$ cat src/rtl/tea_cipher_engine_pkg.sv
// ---------------------------------------------------------------------------
// tea_cipher_engine_pkg
//   Shared definitions for the TEA/XTEA engine: round constant, FSM state
//   encoding and small helpers for byte-swapping and key-word selection.
// ---------------------------------------------------------------------------
package tea_cipher_engine_pkg;

   localparam logic [31:0] DELTA = 32'h9E3779B9;

   typedef enum logic [1:0] {
      ST_IDLE = 2'd0,
      ST_RUN  = 2'd1,
      ST_DONE = 2'd2
   } state_e;

   function automatic logic [31:0] byteswap32(input logic [31:0] w);
      return {w[7:0], w[15:8], w[23:16], w[31:24]};
   endfunction

   // Swaps bytes inside each 32-bit half; the half order itself is kept.
   function automatic logic [63:0] byteswap32_64(input logic [63:0] d);
      return {byteswap32(d[63:32]), byteswap32(d[31:0])};
   endfunction

   // Key is packed with k0 in the top word: {k0, k1, k2, k3}.
   function automatic logic [31:0] key_word(input logic [127:0] key, input logic [1:0] idx);
      logic [31:0] w;
      unique case (idx)
         2'd0:    w = key[127:96];
         2'd1:    w = key[95:64];
         2'd2:    w = key[63:32];
         default: w = key[31:0];
      endcase
      return w;
   endfunction

endpackage

$ cat src/rtl/tea_cipher_engine_if.sv
// ---------------------------------------------------------------------------
// tea_cipher_engine_if
//   Bundles the block-in, block-out and key-write ports of the engine.
//   master: the host/stream side that offers blocks and keys.
//   slave : the engine.
//
//   Handshake rule (both data channels): a transfer happens on the rising
//   clock edge where valid and ready are both 1. The producer keeps valid
//   and its payload stable until that edge; ready may depend on the other
//   channel (in_ready rises in DONE when out_ready is high) but never on
//   in_valid. key_wr is a single-cycle write, honoured only while key_ready=1.
// ---------------------------------------------------------------------------
interface tea_cipher_engine_if;

   logic        in_valid;
   logic        in_ready;
   logic [63:0] in_data;     // [63:32]=v0, [31:0]=v1
   logic        in_decrypt;
   logic        in_xtea;

   logic        out_valid;
   logic        out_ready;
   logic [63:0] out_data;

   logic        key_wr;
   logic [1:0]  key_sel;
   logic [31:0] key_word;
   logic        key_ready;

   modport master (
      output in_valid, in_data, in_decrypt, in_xtea, out_ready,
             key_wr, key_sel, key_word,
      input  in_ready, out_valid, out_data, key_ready
   );

   modport slave (
      input  in_valid, in_data, in_decrypt, in_xtea, out_ready,
             key_wr, key_sel, key_word,
      output in_ready, out_valid, out_data, key_ready
   );

endinterface

$ cat src/rtl/tea_cipher_engine_cycle.sv
// ---------------------------------------------------------------------------
// tea_cipher_engine_cycle
//   Purely combinational TEA/XTEA cycle (two Feistel half-rounds).
//   Ports:
//     v        in  64  current block {v0, v1}
//     sum      in  32  current round sum
//     key      in  128 {k0, k1, k2, k3}
//     decrypt  in  1   0=encrypt, 1=decrypt
//     xtea     in  1   0=TEA, 1=XTEA
//     v_next   out 64  block after this cycle
//     sum_next out 32  sum after this cycle
// ---------------------------------------------------------------------------
module tea_cipher_engine_cycle
   import tea_cipher_engine_pkg::*;
(
   input  logic [63:0]  v,
   input  logic [31:0]  sum,
   input  logic [127:0] key,
   input  logic         decrypt,
   input  logic         xtea,
   output logic [63:0]  v_next,
   output logic [31:0]  sum_next
);

   function automatic logic [31:0] tea_f(input logic [31:0] x, input logic [31:0] a,
                                         input logic [31:0] b, input logic [31:0] s);
      return ((x << 4) + a) ^ (x + s) ^ ((x >> 5) + b);
   endfunction

   function automatic logic [31:0] xtea_g(input logic [31:0] x);
      return ((x << 4) ^ (x >> 5)) + x;
   endfunction

   logic [31:0] v0, v1, v0_n, v1_n, s_mid;
   logic [31:0] k0, k1, k2, k3;

   assign v0 = v[63:32];
   assign v1 = v[31:0];
   assign k0 = key[127:96];
   assign k1 = key[95:64];
   assign k2 = key[63:32];
   assign k3 = key[31:0];

   always_comb begin
      v0_n     = v0;
      v1_n     = v1;
      s_mid    = sum;
      sum_next = sum;
      if (!xtea) begin
         if (!decrypt) begin
            v0_n     = v0 + tea_f(v1, k0, k1, sum);
            v1_n     = v1 + tea_f(v0_n, k2, k3, sum);
            sum_next = sum + DELTA;
         end else begin
            v1_n     = v1 - tea_f(v0, k2, k3, sum);
            v0_n     = v0 - tea_f(v1_n, k0, k1, sum);
            sum_next = sum - DELTA;
         end
      end else begin
         // XTEA updates sum between the halves; the second half uses the
         // updated sum for both its key index and its additive term.
         if (!decrypt) begin
            v0_n     = v0 + (xtea_g(v1) ^ (sum + key_word(key, sum[1:0])));
            s_mid    = sum + DELTA;
            v1_n     = v1 + (xtea_g(v0_n) ^ (s_mid + key_word(key, s_mid[12:11])));
            sum_next = s_mid;
         end else begin
            v1_n     = v1 - (xtea_g(v0) ^ (sum + key_word(key, sum[12:11])));
            s_mid    = sum - DELTA;
            v0_n     = v0 - (xtea_g(v1_n) ^ (s_mid + key_word(key, s_mid[1:0])));
            sum_next = s_mid;
         end
      end
      v_next = {v0_n, v1_n};
   end

endmodule

$ cat src/rtl/tea_cipher_engine.sv
// ---------------------------------------------------------------------------
// tea_cipher_engine
//   TEA/XTEA block-cipher engine, 64-bit block, 128-bit key, algorithm and
//   direction chosen per block. UNROLL cipher cycles are chained per clock,
//   so a block takes ROUNDS/UNROLL clocks from accept to out_valid.
//   ROUNDS must be a multiple of UNROLL; UNROLL is 1, 2, 4 or 8.
//   Ports:
//     clk        in   clock
//     reset      in   synchronous, active-high reset
//     bus        slave modport of tea_cipher_engine_if (blocks in/out, key)
//     dbg_state  out  current FSM state
// ---------------------------------------------------------------------------
module tea_cipher_engine
   import tea_cipher_engine_pkg::*;
#(
   parameter int ROUNDS    = 32,
   parameter int UNROLL    = 1,
   parameter int SWAPBYTES = 1
) (
   input  logic                 clk,
   input  logic                 reset,
   tea_cipher_engine_if.slave   bus,
   output state_e               dbg_state
);

   localparam int          STEPS    = ROUNDS / UNROLL;
   localparam int          CW       = (STEPS > 1) ? $clog2(STEPS) : 1;
   localparam logic [CW-1:0] CNT_LAST = CW'(STEPS - 1);
   localparam logic [31:0] SUM_DEC  = DELTA * 32'(ROUNDS);

   // TEA encrypt pre-loads DELTA because its cycle adds DELTA after use.
   function automatic logic [31:0] init_sum(input logic dec, input logic xt);
      logic [31:0] s;
      if (dec)     s = SUM_DEC;
      else if (xt) s = 32'h0;
      else         s = DELTA;
      return s;
   endfunction

   state_e          state_q, state_d;
   logic [127:0]    key_q, key_d;         // programmed key
   logic [127:0]    blk_key_q, blk_key_d; // key snapshot for the block in flight
   logic [63:0]     v_q, v_d;
   logic [31:0]     sum_q, sum_d;
   logic [CW-1:0]   cnt_q, cnt_d;
   logic            dec_q, dec_d;
   logic            xtea_q, xtea_d;
   logic            out_valid_q, out_valid_d;
   logic [63:0]     out_data_q, out_data_d;

   logic            in_ready;
   logic            accept;
   logic [63:0]     in_v;
   logic [31:0]     key_w;

   logic [63:0]     v_chain   [UNROLL+1];
   logic [31:0]     sum_chain [UNROLL+1];

   assign in_ready = (state_q == ST_IDLE) || ((state_q == ST_DONE) && bus.out_ready);
   assign accept   = bus.in_valid && in_ready;
   assign in_v     = (SWAPBYTES != 0) ? byteswap32_64(bus.in_data) : bus.in_data;
   assign key_w    = (SWAPBYTES != 0) ? byteswap32(bus.key_word) : bus.key_word;

   assign v_chain[0]   = v_q;
   assign sum_chain[0] = sum_q;

   for (genvar i = 0; i < UNROLL; i++) begin : g_cycle
      tea_cipher_engine_cycle u_cycle (
         .v        (v_chain[i]),
         .sum      (sum_chain[i]),
         .key      (blk_key_q),
         .decrypt  (dec_q),
         .xtea     (xtea_q),
         .v_next   (v_chain[i+1]),
         .sum_next (sum_chain[i+1])
      );
   end

   always_comb begin
      state_d     = state_q;
      key_d       = key_q;
      blk_key_d   = blk_key_q;
      v_d         = v_q;
      sum_d       = sum_q;
      cnt_d       = cnt_q;
      dec_d       = dec_q;
      xtea_d      = xtea_q;
      out_valid_d = out_valid_q;
      out_data_d  = out_data_q;

      if (bus.key_wr && (state_q != ST_RUN)) begin
         unique case (bus.key_sel)
            2'd0:    key_d[127:96] = key_w;
            2'd1:    key_d[95:64]  = key_w;
            2'd2:    key_d[63:32]  = key_w;
            default: key_d[31:0]   = key_w;
         endcase
      end

      unique case (state_q)
         ST_RUN: begin
            v_d   = v_chain[UNROLL];
            sum_d = sum_chain[UNROLL];
            cnt_d = cnt_q + CW'(1);
            if (cnt_q == CNT_LAST) begin
               state_d     = ST_DONE;
               out_valid_d = 1'b1;
               out_data_d  = (SWAPBYTES != 0) ? byteswap32_64(v_chain[UNROLL])
                                              : v_chain[UNROLL];
            end
         end
         ST_DONE: begin
            if (bus.out_ready) begin
               out_valid_d = 1'b0;
               state_d     = ST_IDLE;
            end
         end
         default: ;
      endcase

      // Accept wins over the DONE->IDLE exit. blk_key takes key_q (the
      // pre-write value), so a key write in the accept cycle only affects
      // later blocks.
      if (accept) begin
         state_d   = ST_RUN;
         v_d       = in_v;
         sum_d     = init_sum(bus.in_decrypt, bus.in_xtea);
         cnt_d     = '0;
         dec_d     = bus.in_decrypt;
         xtea_d    = bus.in_xtea;
         blk_key_d = key_q;
      end
   end

   always_ff @(posedge clk) begin
      if (reset) begin
         state_q     <= ST_IDLE;
         key_q       <= '0;
         blk_key_q   <= '0;
         v_q         <= '0;
         sum_q       <= '0;
         cnt_q       <= '0;
         dec_q       <= 1'b0;
         xtea_q      <= 1'b0;
         out_valid_q <= 1'b0;
         out_data_q  <= '0;
      end else begin
         state_q     <= state_d;
         key_q       <= key_d;
         blk_key_q   <= blk_key_d;
         v_q         <= v_d;
         sum_q       <= sum_d;
         cnt_q       <= cnt_d;
         dec_q       <= dec_d;
         xtea_q      <= xtea_d;
         out_valid_q <= out_valid_d;
         out_data_q  <= out_data_d;
      end
   end

   assign bus.in_ready  = in_ready;
   assign bus.out_valid = out_valid_q;
   assign bus.out_data  = out_data_q;
   assign bus.key_ready = (state_q != ST_RUN);
   assign dbg_state     = state_q;

endmodule
$ cat src/flat_wrapper.sv
// flat-port wrapper written by rule: the top's interface ports become plain ports
module tea_cipher_engine_flat import tea_cipher_engine_pkg::*;
#(
   parameter int ROUNDS    = 32,
   parameter int UNROLL    = 1,
   parameter int SWAPBYTES = 1
)
  (clk, reset, dbg_state, bus_in_valid, bus_in_data, bus_in_decrypt, bus_in_xtea, bus_out_ready, bus_key_wr, bus_key_sel, bus_key_word, bus_in_ready, bus_out_valid, bus_out_data, bus_key_ready);
  tea_cipher_engine_if bus_i ();
  input  logic clk;
  input  logic reset;
  output state_e dbg_state;
  input wire logic [$bits(bus_i.in_valid)-1:0] bus_in_valid;
  input wire logic [$bits(bus_i.in_data)-1:0] bus_in_data;
  input wire logic [$bits(bus_i.in_decrypt)-1:0] bus_in_decrypt;
  input wire logic [$bits(bus_i.in_xtea)-1:0] bus_in_xtea;
  input wire logic [$bits(bus_i.out_ready)-1:0] bus_out_ready;
  input wire logic [$bits(bus_i.key_wr)-1:0] bus_key_wr;
  input wire logic [$bits(bus_i.key_sel)-1:0] bus_key_sel;
  input wire logic [$bits(bus_i.key_word)-1:0] bus_key_word;
  output wire logic [$bits(bus_i.in_ready)-1:0] bus_in_ready;
  output wire logic [$bits(bus_i.out_valid)-1:0] bus_out_valid;
  output wire logic [$bits(bus_i.out_data)-1:0] bus_out_data;
  output wire logic [$bits(bus_i.key_ready)-1:0] bus_key_ready;
  assign bus_i.in_valid = bus_in_valid;
  assign bus_i.in_data = bus_in_data;
  assign bus_i.in_decrypt = bus_in_decrypt;
  assign bus_i.in_xtea = bus_in_xtea;
  assign bus_i.out_ready = bus_out_ready;
  assign bus_i.key_wr = bus_key_wr;
  assign bus_i.key_sel = bus_key_sel;
  assign bus_i.key_word = bus_key_word;
  assign bus_in_ready = bus_i.in_ready;
  assign bus_out_valid = bus_i.out_valid;
  assign bus_out_data = bus_i.out_data;
  assign bus_key_ready = bus_i.key_ready;
  tea_cipher_engine #(.ROUNDS(ROUNDS), .UNROLL(UNROLL), .SWAPBYTES(SWAPBYTES)) u_core (.clk(clk), .reset(reset), .bus(bus_i), .dbg_state(dbg_state));
endmodule
$ cat config.mk
export PLATFORM = asap7
export DESIGN_NAME = tea_cipher_engine_flat
export DESIGN_NICKNAME = d
export VERILOG_FILES = /design/src/rtl/tea_cipher_engine_pkg.sv /design/src/rtl/tea_cipher_engine_if.sv /design/src/rtl/tea_cipher_engine_cycle.sv /design/src/rtl/tea_cipher_engine.sv /design/src/flat_wrapper.sv
export SDC_FILE = /design/constraint.sdc
export NUM_CORES = 2
export LEC_CHECK = 0
export BUFFER_PORTS_ARGS = -buffer_cell BUFx2_ASAP7_75t_R
export CAP_MARGIN = 15
export CORE_UTILIZATION = 53
export CORNER = TC
export CTS_CLUSTER_DIAMETER = 20
export DETAILED_ROUTE_END_ITERATION = 8
export PLACE_DENSITY = 0.78
export RECOVER_POWER = 25
export SLEW_MARGIN = 5
export SYNTH_ARGS = -nofsm -noshare
export SYNTH_HDL_FRONTEND = slang
export SYNTH_SLANG_ARGS = --single-unit
$ cat constraint.sdc
# times in ps, capacitances in fF
create_clock -name clk -period 2230 [get_ports clk]
set_input_delay 111.5 -clock clk [delete_from_list [all_inputs] [get_ports clk]]
set_output_delay 111.5 -clock clk [all_outputs]
set_load 10 [all_outputs]
==> out/qor.txt <==
Fin crit period: 1694 ps
Synth Register Bits: 426
Die W: 48.8 µm
Worst Hold Launch: bus_in_xtea
Fraction of registers with async set/reset: 0%
Post-synth top area cell: XNOR2x2
IO Pins: 174
CP Max Fanout: 52
Remaining antenna violation count: 0
Slowest cell on crit path: DFFHQNx3
First-pass DRT Iterations: 5
Family with the most delay on the worst path: adder cells
Status: complete, but fails checks
Sink Count: 426
Initial Util: 53.1%
Max Fclk: 590 MHz
WL/cell: 3.87 µm
Worst skew pair latency: 103 ps
CTS tree: built
Pins Over Slew Limit: 264
Reg2reg end: u_core.bus.out_data[4]
R2r worst-path depth: 45
Ys Warns: 1
First-pass GRT wire length: 51200 µm
Sequential-to-total area share from yosys stat: 10.7%
Cells after Synth: 9559
Via count: 93600
Number of distinct library cells after synthesis: 50
Overall routing resource usage: 17.9%
Clk root buf: BUFx16f
Hold depth: 2
CP dominant cell by count: MAJx2
Post-Syn Nets: 9717
Synth-to-layout area growth: 0.527%
Final TNS setup: 0 ps
Syn Area/Cell: 0.121 µm²
Post-synth top area share: 22.5%
DIE AREA: 2380 µm²
WP data arrival: 1778 ps
Vias in the first global route: 79100
Failing checks: max-slew violations
Clock transition at the registers of the reported paths: 20 ps
Detailed Route Iter0 Violations: 2342
Remaining DRCs: 0
Kind of capture point of the worst setup path: register
Gpl congestion: 0.705
DP HPWL: 30400 µm
Overflow after GRT: 0
Worst reg2reg startpoint: u_core.sum_q[1]
Register-to-Register Setup Slack: 536 ps
Nets: 9408
Vias per cell: 9.64
Antenna Cells: 0
CTS H-tree lvls: 1
Hold Vio Cnt, Final: 0
Mapped Area: 1160 µm²
Slew @ Worst Pin: 411 ps
CTS buffer count: 27
Fill count: 10700
WHS Endpoint: u_core.xtea_q
CTS resizes: 0
Final setup vio count: 0
Unrepaired setup endpoints after global routing: no
Fraction of layout cells with a size suffix above 1: 56.5%
Die height: 48.8 µm
Max_slew headroom: -28.5%
Std-Cell Rows: 173
Largest net degree at the start of global routing: 89
Max-cap violations: 0
Max incr delay on CP: 123 ps
Period utilization: 76.0%
Top_reg_cell synth: DFFHQNx1
Buffers & Inverters on Critical Path: 6
Hold buffers post-CTS: 0
Post-CTS setup buffer count: 0
HP Class: input pin to register
Top cells by area, synth: XNOR2x2 23%, DFFHQNx1 11%, MAJx2 7.9%
Max clock buf depth: 3
Worst EP required: 2314 ps
Wirelength, routed: 37500 µm
PortBufs: 173
Core ar.: 2180 µm²
Setup Crit Path Kind: register to register
Worst Skew: 13.2 ps
CP Launch Type: register
[state kept, by name, indices dropped and copies added (netlist names)]
| name | count |
|---|---|
| u_core.v_q | 64 |
| u_core.cnt_q | 5 |
| u_core.sum_q | 32 |
| u_core.bus.out_valid | 1 |
| u_core.bus.out_data | 64 |
| u_core.dec_q | 1 |
| u_core.xtea_q | 1 |
| u_core.dbg_state | 2 |
| u_core.blk_key_q | 128 |
| u_core.key_q | 128 |
[cell usage in the layout (no fill, tap or decap), types with 36 or more instances in the layout]
master and n:
INVx1 562, AO22x1 42, AOI21x1 144, AND3x1 183, OA22x2 41, NAND2x1 717
DFFHQNx1 420, FAx1 53, OR3x1 222, OR2x2 426, AOI211x1 40, OR4x1 74
NAND3x1 44, OA21x2 420, AND4x1 67, AND2x2 559, AO32x1 47, NOR3x1 39
AO211x2 52, OA31x2 71, XNOR2x2 1630, MAJx2 703, AOI22x1 48, AO31x2 36
AO221x1 96, XOR2x2 342, AO21x1 670, OAI21x1 191, BUFx3 118, BUFx2 185
NOR2x1 287, OA211x2 522
[per-layer routing]
metal,vias to the layer above,wire length [µm],global-route usage [%]
M1,32100,-,-
M2,51400,11500,39.3
M3,8962,17100,35.3
M4,982,7510,9.43
M5,89,1190,3.49
M6,11,105,0.103
M7,-,25,0.111
[worst max-delay path by stage]
| stage | start | end | cells past startpoint |
|---|---|---|---|
| after floorplan | u_core.sum_q[0] | u_core.v_q[62] | 54 |
| after global placement | u_core.sum_q[1] | u_core.bus.out_data[4] | 45 |
| after detailed placement | u_core.sum_q[1] | u_core.bus.out_data[4] | 45 |
| after CTS | u_core.sum_q[1] | u_core.bus.out_data[4] | 45 |
| after global routing | u_core.sum_q[1] | u_core.bus.out_data[4] | 45 |
| final | u_core.sum_q[1] | u_core.bus.out_data[4] | 45 |
[cell families after synthesis]
family | count (synthesis) | share of synthesized area [%]
adder cells (fa/ha/maj) | 756 | 8.88
XOR/XNOR | 1999 | 27.7
buffers and inverters | 1220 | 6.34
flip-flops | 426 | 10.7
AO/OA/AOI/OAI | 2507 | 25.6
AND/OR/NAND/NOR | 2651 | 20.8
[cells in the mapped netlist (11+ instances only)]
library cell  instances
OR2x2               426
INVx1               566
AO31x2               36
AOI22x1              48
AND2x2              559
BUFx2               604
BUFx3                32
XOR2x2              342
AOI211x1             40
OAI21x1             191
NAND3x1              44
AOI221x1             13
OR3x1               222
AO221x1              96
OA211x2             522
XNOR2x2            1630
NOR2x1              287
AO211x2              52
OA22x2               41
AO222x2              11
AO22x1               42
FAx1                 53
NAND2x1             717
XNOR2x1              27
MAJx2               703
AND3x1              183
OA21x2              420
AND4x1               67
OA31x2               71
AO32x1               47
AO21x1              670
OA222x2              22
DFFHQNx1            426
OR5x1                17
AOI21x1             144
NOR3x1               39
OR4x1                74
OAI22x1              22
[per-stage QoR]
stage                     util, %  area [µm²]  hold slack [ps]  cells  setup slack, ps
final                        53.4        1170             42.9   9703              536
after global routing         53.4        1170             38.8   9703              504
after CTS                    53.4        1170             19.8   9700              576
after detailed placement     52.7        1150             66.5   9651              574
after global placement       52.6        1150             65.4   9650              589
after floorplan                 -        1160             64.2   9559              456
[area by class of cell]
type | count | area (µm²) | share of cell area, %
Multi-Input combinational cell | 7913 | 963 | 82.5
Timing Repair Buffer | 311 | 25.1 | 2.15
Inverter | 571 | 25.1 | 2.15
Clock buffer | 35 | 13.3 | 1.14
Sequential cell | 426 | 124 | 10.7
Tap cell | 433 | 12.6 | 1.08
Clock inverter | 14 | 3.38 | 0.290
Power is left out: the tool's default activity adds up to more than one toggle a clock period on the data nets, which glitch-free logic cannot reach.
